<file path="config.mk">
export PLATFORM = ihp-sg13g2
export DESIGN_NAME = motor_pwm_driver
export DESIGN_NICKNAME = d
export VERILOG_FILES = /design/src/rtl/motor_pwm_pkg.sv /design/src/rtl/motor_ramp_channel.sv /design/src/rtl/motor_pwm_driver.sv
export SDC_FILE = /design/constraint.sdc
export NUM_CORES = 1
export LEC_CHECK = 0
export BUFFER_PORTS_ARGS = -buffer_cell sg13g2_buf_4
export CAP_MARGIN = 5
export CORE_AREA = 30 30 130 133
export DETAILED_ROUTE_END_ITERATION = 8
export DIE_AREA = 0 0 160 163
export GPL_TIMING_DRIVEN = 0
export PLACE_DENSITY = 0.86
export SLEW_MARGIN = 10
export SYNTH_ARGS = -nofsm -noshare
export SYNTH_HDL_FRONTEND = slang
export SYNTH_SLANG_ARGS = --single-unit
</file>
<file path="constraint.sdc">
create_clock -name clk -period 1.25 [get_ports clk]
set_input_delay 0.0625 -clock clk [delete_from_list [all_inputs] [get_ports clk]]
set_output_delay 0.0625 -clock clk [all_outputs]
set_load 0.05 [all_outputs]
</file>
<file path="src/rtl/motor_pwm_pkg.sv">
// rtl/motor_pwm_pkg.sv - channel state encoding shared by the motor PWM driver
package motor_pwm_pkg;

  typedef enum logic [1:0] {
    ST_IDLE      = 2'd0,
    ST_RAMP_UP   = 2'd1,
    ST_RUN       = 2'd2,
    ST_RAMP_DOWN = 2'd3
  } chan_state_t;

  function automatic logic is_ramping(input chan_state_t s);
    return (s == ST_RAMP_UP) || (s == ST_RAMP_DOWN);
  endfunction

endpackage

</file>
<file path="src/rtl/motor_ramp_channel.sv">
// rtl/motor_ramp_channel.sv - one motor channel: soft-start/stop FSM, duty latch, PWM comparator
module motor_ramp_channel #(
  parameter int CNT_W    = 8,
  parameter int STEP     = 8,
  parameter int DUTY_MAX = 240
) (
  input  logic             clk,
  input  logic             reset_n,
  input  logic             cmd,
  input  logic             tick,
  input  logic             cnt_wrap,
  input  logic [CNT_W-1:0] cnt,
  output logic             pwm,
  output logic [CNT_W-1:0] duty,
  output logic             ramping
);
  import motor_pwm_pkg::*;

  localparam logic [CNT_W:0]   STEP_X = (CNT_W+1)'(STEP);
  localparam logic [CNT_W:0]   MAX_X  = (CNT_W+1)'(DUTY_MAX);
  localparam logic [CNT_W-1:0] MAX_N  = CNT_W'(DUTY_MAX);

  logic             cmd_q;
  chan_state_t      state, state_nxt;
  logic [CNT_W-1:0] tgt, tgt_nxt, up_sat, dn_sat;
  logic [CNT_W:0]   sum, diff;

  // One extra bit so overflow and borrow are visible before saturating
  assign sum    = {1'b0, tgt} + STEP_X;
  assign diff   = {1'b0, tgt} - STEP_X;
  assign up_sat = (sum >= MAX_X) ? MAX_N : sum[CNT_W-1:0];
  assign dn_sat = diff[CNT_W] ? '0 : diff[CNT_W-1:0];

  always_ff @(posedge clk or negedge reset_n) begin
    if (!reset_n) begin
      cmd_q <= 1'b0;
      state <= ST_IDLE;
      tgt   <= '0;
    end else begin
      cmd_q <= cmd;
      state <= state_nxt;
      tgt   <= tgt_nxt;
    end
  end

  // A direction change takes priority over a coincident ramp tick
  always_comb begin
    state_nxt = state;
    tgt_nxt   = tgt;
    case (state)
      ST_IDLE: if (cmd_q) state_nxt = ST_RAMP_UP;
      ST_RAMP_UP: begin
        if (!cmd_q) begin
          state_nxt = ST_RAMP_DOWN;
        end else if (tick) begin
          tgt_nxt = up_sat;
          if (up_sat == MAX_N) state_nxt = ST_RUN;
        end
      end
      ST_RUN: if (!cmd_q) state_nxt = ST_RAMP_DOWN;
      ST_RAMP_DOWN: begin
        if (cmd_q) begin
          state_nxt = ST_RAMP_UP;
        end else if (tick) begin
          tgt_nxt = dn_sat;
          if (dn_sat == '0) state_nxt = ST_IDLE;
        end
      end
      default: state_nxt = ST_IDLE;
    endcase
  end

  always_comb begin
    ramping = is_ramping(state);
  end

  // Duty only changes at the period boundary so no pulse is ever truncated
  always_ff @(posedge clk or negedge reset_n) begin
    if (!reset_n) begin
      duty <= '0;
      pwm  <= 1'b0;
    end else begin
      if (cnt_wrap) duty <= tgt;
      pwm <= (cnt < duty);
    end
  end

endmodule

</file>
<file path="src/rtl/motor_pwm_driver.sv">
// rtl/motor_pwm_driver.sv - two-channel soft-start PWM driver for the H-bridge enables
module motor_pwm_driver #(
  parameter int CNT_W    = 8,
  parameter int STEP     = 8,
  parameter int RAMP_DIV = 64,
  parameter int DUTY_MAX = 240
) (
  input  logic             clk,
  input  logic             reset_n,
  input  logic             motorLeft,
  input  logic             motorRight,
  output logic             pwmLeft,
  output logic             pwmRight,
  output logic [CNT_W-1:0] dutyLeft,
  output logic [CNT_W-1:0] dutyRight,
  output logic             busy
);
  import motor_pwm_pkg::*;

  localparam int PRE_W = (RAMP_DIV > 1) ? $clog2(RAMP_DIV) : 1;

  logic [CNT_W-1:0] cnt;
  logic [PRE_W-1:0] pre;
  logic             tick, cnt_wrap, ramp_left, ramp_right;

  assign tick     = (pre == PRE_W'(RAMP_DIV - 1));
  assign cnt_wrap = (cnt == '1);

  always_ff @(posedge clk or negedge reset_n) begin
    if (!reset_n) begin
      cnt  <= '0;
      pre  <= '0;
      busy <= 1'b0;
    end else begin
      cnt  <= cnt + 1'b1;
      pre  <= tick ? '0 : pre + 1'b1;
      busy <= ramp_left | ramp_right;
    end
  end

  motor_ramp_channel #(.CNT_W(CNT_W), .STEP(STEP), .DUTY_MAX(DUTY_MAX)) u_left (
    .clk      (clk),
    .reset_n  (reset_n),
    .cmd      (motorLeft),
    .tick     (tick),
    .cnt_wrap (cnt_wrap),
    .cnt      (cnt),
    .pwm      (pwmLeft),
    .duty     (dutyLeft),
    .ramping  (ramp_left)
  );

  motor_ramp_channel #(.CNT_W(CNT_W), .STEP(STEP), .DUTY_MAX(DUTY_MAX)) u_right (
    .clk      (clk),
    .reset_n  (reset_n),
    .cmd      (motorRight),
    .tick     (tick),
    .cnt_wrap (cnt_wrap),
    .cnt      (cnt),
    .pwm      (pwmRight),
    .duty     (dutyRight),
    .ramping  (ramp_right)
  );

endmodule
</file>
# == Yosys cells after proc, flatten, opt, wreduce, memory -nomap -nowiden ==
# Cells that the tools add are included.
# W data, S select, Z words.
# totals
reg_bits,55
latch_bits,0
ramBits,0
rom_bits,0
input_bits,4
output_inout_bits,19
word_cells,99
mem_count,0
# op_classes
n_addsub,6
multipliers,0
div_mod_pow,0
n_lt_le_gt_ge,4
n_eq_ne,30
shift,0
muxes,33
bitwise_logic,1
reduce_logical,12
# ops
cell,n
$mux W8,12
$mux W2,16
$pmux W8 S2,2
$eq A8 B8 Y1 const B,3
$add A8 B4 Y9 const B,2
$ge A9 B8 Y1 const B,2
$sub A8 B4 Y9 const B,2
$logic_not A8 Y1,2
$lt A8 B8 Y1,2
$ne A2 B2 Y1 const B,8
$pmux W2 S4,2
$ne A3 B3 Y1 const B,4
$reduce_and A6 Y1,2
$reduce_and A5 Y1,2
$add A8 B1 Y8 const B,1
$eq A2 B2 Y1 const B,4
$ne A2 B1 Y1 const B,4
$add A6 B1 Y6 const B,1
$eq A6 B6 Y1 const B,1
$mux W6,1
$ne A3 B1 Y1 const B,2
$ne A3 B2 Y1 const B,2
$eq A2 B1 Y1 const B,2
$logic_not A2 Y1,2
3 further kinds,5

# == Longest topological paths before layout ==
# Gate-level depths: netlist (run 1).
# depth
ltp_word,8
ltp_mapped,6
depth_no_buf,5

# == By module ==
# From an unflattened synthesis (run 1), not the netlist that was laid out.
# unflattened
hier_cells,311
area_unflattened_um2,5388.5
# modules_own_cells
mod,instances,cells_per_inst,area_each_um2,seq_area_each_um2
motor_ramp_channel (u_right),1,135,2173.5,979.8
motor_ramp_channel (u_left),1,130,2151.7,979.8
motor_pwm_driver,1,46,1063.2,734.8

# == Least setup slack after synthesis (run 1) ==
# Ideal clock, no wire load.
# synth_timing
path_type,reg2reg
start,register cnt[1]
end,register u_left.duty[6]
setup_time_ns,0.124
arrival_ns,1.146
required_ns,1.126
path_slack_ns,-0.020
path_stages_with_launch,7
n_path_buf,1
synth_period_minus_slack_ns,1.270
cell_sequence,dfrbpq_1 -> nand3_1 -> nor2_2 -> nand4_1 -> nor2_2 -> buf_8 -> mux2_1
# synth_via
elab_chain_len,1
# synth_rtl
item,line_no,rtl
"start, declared",motor_pwm_driver.sv:22,logic [CNT_W-1:0] cnt;
"start signal, assigned",motor_pwm_driver.sv:35,cnt <= cnt + 1'b1;
$eq A8 B8 Y1,motor_pwm_driver.sv:27,assign cnt_wrap = (cnt == '1);
"end signal, assigned",motor_ramp_channel.sv:83,if (cnt_wrap) duty <= tgt;
"end, declared",motor_ramp_channel.sv:14,"output logic [CNT_W-1:0] duty,"
# No other way between the ends.
# A chain may end at the register's enable or synchronous reset.

# == Worst setup path in the final report (run 1) ==
# layout_timing
start,register cnt[1]
end,register u_left.duty[5]
# Same word-level chain as after synthesis.

==> results.py, run 1 <==
metrics = {
    "yosys": {
        "synth_ff_type": "dfrbpq_1",
        "post-synth-top-area-cell": "dfrbpq_1",
        "ys_warn_count": 1,
        "ys_ff_latch": 55,
        "synth_cell_types": 29,
        "synthTopCellsByArea": "dfrbpq_1, mux2_1, nor2b_1, a21oi_1, nand2_1",
        "synth_area_per_cell_um2": 17.6,
        "syn-num-nets": 296,
        "synth_top_area_frac": 0.524,
        "synth_cells": 292,
        "synth-seq-area-share": 0.524,
        "syn_area_mm2": 0.00514,
    },
    "critical_path": {
        "worst-path-buf-inv": 3,
        "regToRegEndpoint": "u_left.duty[5]",
        "cpMaxStageDelayCell": "dfrbpq_2",
        "r2r_cells": 8,
        "crit_type": "flop to flop",
        "r2r_start": "cnt[1]",
        "cp_num_cells": 8,
        "cp-end-kind": "flop",
        "slowest_delay_ns": 0.20,
        "critical-path-top-delay-family": "simple AND/OR/NAND/NOR gates",
        "ff2ff_setup_slack_ns": 0.05,
        "cp.arrival_ns": 1.32,
        "cp-start-kind": "flop",
        "required_ns": 1.37,
        "worst-path-max-fanout": 8,
        "path_cells": "nand3_1, buf_1, nor2_2, nand4_1, nor2_2, buf_8, buf_8, mux2_1",
    },
    "timing": {
        "fanout_violations": 0,
        "max_freq_mhz": 833,
        "final.period_utilization": 0.960,
        "period_needed_ns": 1.20,
        "slew_headroom": 0.904,
        "worst_pin_slew_ns": 0.241,
        "hold_viol": 0,
        "tns_ns": 0,
        "clock_skew_ns": 0.00696,
        "grt_setup_unrepaired": "yes",
        "final-setup-viol-count": 0,
        "finalMaxSlewViolations": 0,
    },
    "die": {
        "dieArea_mm2": 0.0261,
        "io_pins": 23,
        "die_h_um": 163,
        "nWellTaps": 0,
        "start_util": 0.507,
        "core_mm2": 0.0101,
        "rows": 27,
        "die_w_um": 160,
    },
    "global_route": {
        "antenna_found_initial": 0,
        "grt_max_degree": 9,
        "grt_pass1_wl_um": 14900,
        "grt.total_usage": 0.0493,
        "gr-total-overflow": 0,
        "grt_pass1_vias": 2357,
    },
    "pwr": {
        "power_density_mw_per_mm2": 512,
        "leakagePower_nw": 293,
        "p_total_mw": 3.09,
        "ir_worst_vdd_uv": 4140,
    },
    "final_layout": {
        "final_cell_mix": "dfrbpq_1, buf_1, buf_4",
        "fin_nets": 376,
        "finalNonFillerCells": 371,
        "final_common_cell": "dfrbpq_1",
        "antennaDiodeCount": 0,
        "syn2layout_area_growth_pct": 17.5,
        "drive_gt1_frac": 0.164,
    },
    "routing": {
        "dr.pass1.iters": 5,
        "drc_errors": 0,
        "routed_wl_um": 9380,
        "final_antenna_net_count": 0,
        "routed-wl-metal3_um": 3980,
        "wl_per_cell_um": 25.3,
        "wl_metal2_um": 4770,
        "route.vias.total": 2452,
        "wl_metal4_um": 629,
        "via_per_inst": 6.61,
        "drtIter0Drc": 175,
    },
    "clock_network": {
        "cts-htree-levels": 3,
        "cts.sinks": 55,
        "clockBufferDepth": 2,
        "clkLatencyLatePin_ns": 0.24,
        "cts_tree": "done",
        "path_clk_slew_ns": 0.05,
        "numCtsBuffers": 9,
        "clock-root-buffer": "buf_4",
    },
    "placement": {
        "port_buffers": 22,
        "hpwl_um": 6470,
        "place_inst": 333,
        "place.gp.congestion": 0.499,
    },
    "min_path": {
        "hold_class": "primary input to async pin",
    },
    "flow_run": {
        "max-cap-violations": 0,
    },
    "run_status": {
        "status": "complete, no violations",
    },
}
==> layer usage <==
metal / up-vias / share of wire / global-route usage
Metal5: - / 0 / 0
Metal4: 0 / 0.067 / 0.00227
Metal2: 1105 / 0.51 / 0.132
Metal3: 112 / 0.42 / 0.0706
Metal1: 1235 / - / -
==> what timing repair did <==
item	in CTS	in global routing
resized for setup	8	11
hold endpoints to repair	2	0
pin swaps	5	6
setup buffers	27	4
endpoints found under the setup margin	22	24
hold buffers	2	0
==> state kept, by name, summed over array words and instances (netlist names) <==
name,cells
u_right.pwm,1
u_left.cmd_q,1
busy,1
u_left.pwm,1
cnt,8
u_right.tgt,8
u_right.state,2
u_left.state,2
u_right.cmd_q,1
pre,6
u_left.duty,8
u_left.tgt,8
u_right.duty,8
==> synthesized netlist by cell type, types with 3 or more instances <==
master / n
a21o_1: 7
a21oi_1: 18
a221oi_1: 5
a22oi_1: 3
and2_1: 7
buf_1: 7
dfrbpq_1: 55
inv_1: 16
mux2_1: 13
mux2_2: 6
nand2_1: 22
nand2b_1: 11
nand3_1: 10
nand3b_1: 5
nand4_1: 11
nor2_1: 9
nor2b_1: 26
nor3_1: 13
nor4_1: 7
o21ai_1: 16
xnor2_1: 11
xor2_1: 3
==> cell families (layout without fill, tap and decap cells) <==
kind of cell / Yosys count / after routing / synth area share
AOI/OAI and AO/OA: 49 / 49 / 0.0977
xor gates and xnor gates: 14 / 14 / 0.0395
buffers and inverters: 24 / 103 / 0.0314
DFF: 55 / 55 / 0.524
muxes: 19 / 19 / 0.0692
and+or+nand+nor: 131 / 131 / 0.238
==> through the flow <==
step | area (um2) | hold WS, ns | util | setup slack [ns]
floorplan | 5140 | 0.0947 | - | 0.00303
global placement | 5460 | 0.155 | 0.539 | -0.144
detailed placement | 5600 | 0.155 | 0.552 | -0.459
CTS | 5990 | 0.151 | 0.591 | 0.00884
global route | 6040 | 0.156 | 0.596 | -0.0347
finish | 6040 | 0.165 | 0.596 | 0.0499
==> how the worst max path moves through the flow <==
stage,from,endpoint,slack (ns)
final,cnt[1],u_left.duty[5],0.05
after detailed placement,cnt[1],u_left.duty[5],-0.46
after global placement,cnt[1],u_left.duty[6],-0.14
after CTS,cnt[1],cnt[3],0.009
after global routing,cnt[0],cnt[3],-0.03
after floorplan,cnt[1],u_left.duty[6],0.003
==> power breakdown <==
group | internal, mW | switching, mW
Sequential | 2.35 | 0.0123
Clock | 0.268 | 0.368
Combinational | 0.0397 | 0.0580
==> layout make-up <==
cell class / instances / area [um2]
fillers: 517 / 4100
inverters: 16 / 87.1
plain buffers: 8 / 74.4
repair buffers: 69 / 717
clock buffers: 9 / 131
clock inverters: 1 / 5.44
multi-input cells: 213 / 2330
flip-flops and latches: 55 / 2700
(Power assumes the default switching activity.)
==> run 2: changes to the inputs <==
REMOVE_ABC_BUFFERS = 1   (was default)
==> run 2 against run 1 <==
Effect of this change:
- sequential share of layout area shrank 0.33 points
- wire length shrank 2.5%
- count of clock-buffer cells in the layout is the same
- critical endpoint is now u_right.duty[1]
- largest cell class unchanged
- sequential power is essentially flat
- non-clock buffer count grew 7
- total power shrank 0.33%
- flip-flop and latch count is the same
- clock skew shrank 0.00063 ns
- worst hold slack lost 0.029 ns
- die area is the same
- global-route usage shrank 0.33 points
==> results.py, run 2 (same netlist as run 1, synthesis figures left out) <==
metrics = {
    "run_status": {
        "status": "complete, no violations",
    },
    "placement": {
        "pre_cts_slack_ns": -0.476,
        "port_buffers": 22,
        "hpwl_um": 6610,
        "place.gp.congestion": 0.499,
    },
    "flow_run": {
        "max-cap-violations": 0,
    },
    "timing": {
        "finalMaxSlewViolations": 0,
        "fanout_violations": 0,
        "clock_skew_ns": 0.00633,
        "whs_ns": 0.136,
        "fin_ws_ns": 0.0204,
        "worst_pin_slew_ns": 0.239,
        "period_needed_ns": 1.23,
        "max_freq_mhz": 813,
        "final.period_utilization": 0.984,
        "hold_viol": 0,
        "tns_ns": 0,
        "slew_headroom": 0.905,
        "grt_setup_unrepaired": "yes",
        "final-setup-viol-count": 0,
    },
    "global_route": {
        "grt_pass1_wl_um": 14100,
        "antenna_found_initial": 0,
        "gr-total-overflow": 0,
        "metal4_usage": 0.000523,
        "top_usage_layer": "Metal2",
        "grt.total_usage": 0.0461,
        "grt_pass1_vias": 2286,
        "use_metal2": 0.116,
        "grt_util_metal3": 0.0733,
        "grt_max_degree": 9,
    },
    "die": {
        "io_pins": 23,
        "start_util": 0.507,
        "die_h_um": 163,
        "nWellTaps": 0,
        "die_w_um": 160,
        "rows": 27,
        "core_mm2": 0.0101,
        "dieArea_mm2": 0.0261,
    },
    "critical_path": {
        "worst-path-buf-inv": 4,
        "critical-path-top-delay-family": "buffers and inverters",
        "r2r_cells": 9,
        "cpMostUsedCell": "nor2_2",
        "r2r_start": "cnt[0]",
        "cp-start-kind": "flop",
        "worst-path-max-fanout": 8,
        "cp-end-kind": "flop",
        "slowest_delay_ns": 0.20,
        "critPathLaunch": "cnt[0]",
        "cp_num_cells": 9,
        "path_cells": "nand3_1, buf_1, nor2_2, nand4_1, buf_2, nor2_2, buf_8, buf_16, mux2_2",
        "crit_type": "flop to flop",
        "cp.arrival_ns": 1.35,
        "cpMaxStageDelayCell": "dfrbpq_2",
        "required_ns": 1.37,
    },
    "clock_network": {
        "cts_tree": "done",
        "cts.sinks": 55,
        "numCtsBuffers": 9,
        "path_clk_slew_ns": 0.05,
        "clkLatencyLatePin_ns": 0.23,
        "clockBufferDepth": 2,
        "cts-htree-levels": 3,
        "clock-root-buffer": "buf_4",
    },
    "pwr": {
        "leakagePower_nw": 293,
        "switching_share": 0.138,
        "power_density_mw_per_mm2": 505,
        "pwr-share-comb": 0.032,
        "ir_worst_vdd_uv": 3650,
        "pwr-share-seq": 0.766,
        "intPower_mw": 2.66,
        "power.switching_mw": 0.425,
        "clockPowerShare": 0.202,
    },
    "routing": {
        "routed_wl_um": 9140,
        "route.vias.total": 2450,
        "dr.pass1.iters": 4,
        "via_per_inst": 6.48,
        "final_antenna_net_count": 0,
        "wl_per_cell_um": 24.2,
        "drc_errors": 0,
        "drtIter0Drc": 139,
    },
    "final_layout": {
        "drive_gt1_frac": 0.159,
        "antennaDiodeCount": 0,
        "fin_nets": 383,
        "final_cell_mix": "buf_1, dfrbpq_1, buf_4",
        "final_common_cell": "buf_1",
        "syn2layout_area_growth_pct": 18.7,
        "nFillCells": 500,
    },
    "min_path": {
        "hold_class": "primary input to async pin",
    },
}
-- run 2: cell types whose count changed in the layout (fill, tap and decap cells not counted) --
| cell | change |
|---|---|
| buf_1 | +8 |
| nand2_1 | +1 |
| nand2_2 | -1 |
| dfrbpq_2 | +4 |
| buf_4 | -1 |
| buf_2 | -1 |
| a21oi_2 | -2 |
| nor4_1 | +1 |
| a21oi_1 | +2 |
| nor4_2 | -1 |
| buf_16 | +1 |
| dfrbpq_1 | -4 |
-- run 2: metrics by stage --
stage	cells	utilization	total power, mW	area [um2]
floorplan	284	-	2.44	5070
global placement	306	0.531	2.47	5390
detailed placement	330	0.548	2.48	5560
CTS	361	0.583	3.10	5910
global route	378	0.602	3.16	6110
finish	378	0.602	3.08	6110
-- run 2: repair_timing --
action / in CTS / in global routing
pin swaps: 5 / 4
endpoints found under the setup margin: 21 / 22
hold buffers: 2 / 0
setup buffers: 19 / 19
hold endpoints to repair: 2 / 0
resized for setup: 9 / 13
-- run 2: per-layer routing --
metal | up-vias | wire [um]
Metal4 | 0 | 394
Metal3 | 90 | 4000
Metal5 | - | 0
Metal1 | 1250 | -
Metal2 | 1110 | 4750
-- run 2: worst register-to-register path: stages, from the launching register on --
cell and delay (ns):
dfrbpq_2 0.20, nand3_1 0.10, buf_1 0.09, nor2_2 0.06, nand4_1 0.09, buf_2 0.11
nor2_2 0.09, buf_8 0.11, buf_16 0.08, mux2_2 0.17
-- run 2: layout make-up --
type | count | area (um2) | area share
sequential | 55 | 2710 | 0.443
multi-input combinational | 213 | 2300 | 0.377
timing repair buffer | 84 | 871 | 0.143
clock buffer | 9 | 131 | 0.0214
inverter | 16 | 87.1 | 0.0143
clock inverter | 1 | 5.44 | 0.000892
-- run 2: final timing paths --
path | slack, ns | to
max reg2reg | 0.02 | u_right.duty[1]
min reg2reg | 0.29 | pre[0]
max | 0.02 | u_right.duty[1]
min | 0.14 | u_right.tgt[7]
min in group clk | 0.29 | pre[0]
max in group asynchronous | 0.56 | u_left.tgt[5]
-- run 2: power groups by stage --
stage	clock network, mW	registers, mW	logic, mW
6_report	0.623	2.36	0.0982
5_1_grt	0.699	2.36	0.107
4_1_cts	0.643	2.36	0.0985
3_5_place_dp	0	2.39	0.0946
3_3_place_gp	0	2.39	0.0813
2_1_floorplan	0	2.39	0.0482
==> run 3: changes to the inputs <==
CORE_AREA = 30 30 128 131   (was 30 30 130 133)
DIE_AREA = 0 0 158 161   (was 0 0 160 163)
PLACE_DENSITY = 0.85   (was 0.86)
clock period = 1.52 ns   (was 1.25 ns; I/O delays follow)
==> run 3 against run 2 <==
Effect of this change:
- worst hold slack improved by 0.16 ns
- sequential share of layout area increased by 2.2 points
- critical path depth is 2 higher
- clock power is 17% lower
- clock skew shrank 0.0024 ns
- sequential power is 18% lower
==> results.py, run 3 (same netlist as run 1, synthesis figures left out) <==
metrics = {
    "global_route": {
        "grt_pass1_vias": 2238,
        "grt.total_usage": 0.0460,
        "antenna_found_initial": 0,
        "grt_max_degree": 9,
        "grt_pass1_wl_um": 13600,
        "gr-total-overflow": 0,
    },
    "die": {
        "die_w_um": 158,
        "core_mm2": 0.00958,
        "nWellTaps": 0,
        "die_h_um": 161,
        "dieArea_mm2": 0.0254,
        "start_util": 0.537,
        "rows": 26,
        "io_pins": 23,
    },
    "pwr": {
        "pwr-share-comb": 0.032,
        "power.switching_mw": 0.353,
        "intPower_mw": 2.18,
        "pwr-share-seq": 0.764,
        "leakagePower_nw": 271,
        "switching_share": 0.139,
        "power_density_mw_per_mm2": 437,
        "clockPowerShare": 0.203,
        "ir_worst_vdd_uv": 3600,
    },
    "final_layout": {
        "fin_nets": 354,
        "final_core_util": 0.605,
        "drive_gt1_frac": 0.123,
        "finalInstanceArea_mm2": 0.00580,
        "nFillCells": 482,
        "final_cell_mix": "dfrbpq_1, buf_4, buf_1",
        "finalNonFillerCells": 349,
        "syn2layout_area_growth_pct": 12.7,
        "final_common_cell": "dfrbpq_1",
        "antennaDiodeCount": 0,
    },
    "min_path": {
        "hold_class": "flop to flop",
        "min_from": "u_left.tgt[2]",
        "hold_path_depth": 1,
        "holdPathEnd": "u_left.tgt[2]",
    },
    "critical_path": {
        "cpMaxStageDelayCell": "dfrbpq_1",
        "worst-path-buf-inv": 7,
        "crit_type": "flop to flop",
        "worst-path-max-fanout": 6,
        "cpMostUsedCell": "buf_1",
        "cp.arrival_ns": 1.54,
        "r2r_start": "cnt[0]",
        "regToRegEndpoint": "cnt[7]",
        "slowest_delay_ns": 0.25,
        "cp-start-kind": "flop",
        "path_cells": "nand3_1, nor2_2, nand4_1, buf_1, buf_1, buf_1, buf_1, buf_1, buf_1, buf_1, xnor2_1",
        "ff2ff_setup_slack_ns": 0.09,
        "cp-end-kind": "flop",
        "r2r_cells": 11,
        "critical-path-top-delay-family": "buffers and inverters",
        "required_ns": 1.63,
    },
    "timing": {
        "fin_ws_ns": 0.0925,
        "clock_skew_ns": 0.00388,
        "final.period_utilization": 0.939,
        "final-setup-viol-count": 0,
        "hold_viol": 0,
        "period_needed_ns": 1.43,
        "fanout_violations": 0,
        "worst_pin_slew_ns": 0.341,
        "finalMaxSlewViolations": 0,
        "whs_ns": 0.292,
        "max_freq_mhz": 701,
        "slew_headroom": 0.864,
    },
    "clock_network": {
        "path_clk_slew_ns": 0.05,
        "clock-root-buffer": "buf_4",
        "cts_tree": "done",
        "numCtsBuffers": 9,
        "clkLatencyLatePin_ns": 0.23,
        "cts-htree-levels": 3,
        "clockBufferDepth": 2,
        "cts.sinks": 55,
    },
    "routing": {
        "dr.pass1.iters": 5,
        "drc_errors": 0,
        "via_per_inst": 6.64,
        "route.vias.total": 2319,
        "routed_wl_um": 8480,
        "drtIter0Drc": 190,
        "wl_per_cell_um": 24.3,
        "final_antenna_net_count": 0,
    },
    "placement": {
        "dpl_cell_area_mm2": 0.00556,
        "hpwl_um": 6420,
        "place.gp.congestion": 0.504,
        "port_buffers": 22,
        "pre_cts_slack_ns": -0.183,
        "place_inst": 330,
    },
    "flow_run": {
        "max-cap-violations": 0,
    },
    "run_status": {
        "status": "complete, no violations",
    },
}
-- run 3: cell types whose count changed in the layout (fill, tap and decap cells not counted), sizes merged --
cell	delta
buf	-29
-- run 3: metrics by stage --
stage	power, mW	TNS (ns)
final	2.53	0
after global routing	2.60	-0.00280
after CTS	2.55	0
after detailed placement	2.04	-1.31
after global placement	2.03	0
after floorplan	2.00	0
-- run 3: how the worst max path moves through the flow --
stage,cells after the start,from,slack [ns],end
floorplan,5,cnt[1],0.17,u_right.duty[4]
global placement,5,cnt[1],0.006,u_right.duty[0]
detailed placement,7,cnt[1],-0.18,u_right.duty[0]
CTS,7,cnt[1],0.02,u_right.duty[0]
global route,11,cnt[0],-0.003,cnt[7]
finish,11,cnt[0],0.09,cnt[7]
-- run 3: power groups by stage --
stage	sequential, mW	clock (mW)	combinational, mW
after detailed placement	1.96	0	0.0777
after global routing	1.94	0.574	0.0904
after global placement	1.96	0	0.0665
final	1.94	0.516	0.0814
after floorplan	1.96	0	0.0397
after CTS	1.94	0.528	0.0817
-- run 3: per-layer routing --
layer | vias to the layer above | track usage | routed length [um]
Metal4 | 0 | 0 | 375
Metal2 | 1053 | 0.112 | 4170
Metal5 | - | 0 | 0
Metal3 | 78 | 0.0753 | 3940
Metal1 | 1188 | - | -
-- run 3: repair_timing --
item                                    4_1_cts  5_1_grt
hold buffers                                  2        0
pin swaps                                     1        1
resized for setup                             2        3
setup buffers                                 1        6
endpoints found under the hold margin         2        0
endpoints found under the setup margin        8        8
-- run 3: layout make-up --
class | instances | area [um2] | share of cell area
Multi-Input combinational cell | 213 | 2290 | 0.394
Sequential cell | 55 | 2700 | 0.465
Clock inverter | 1 | 5.44 | 0.000939
Inverter | 16 | 87.1 | 0.0150
Timing Repair Buffer | 55 | 591 | 0.102
Clock buffer | 9 | 131 | 0.0225
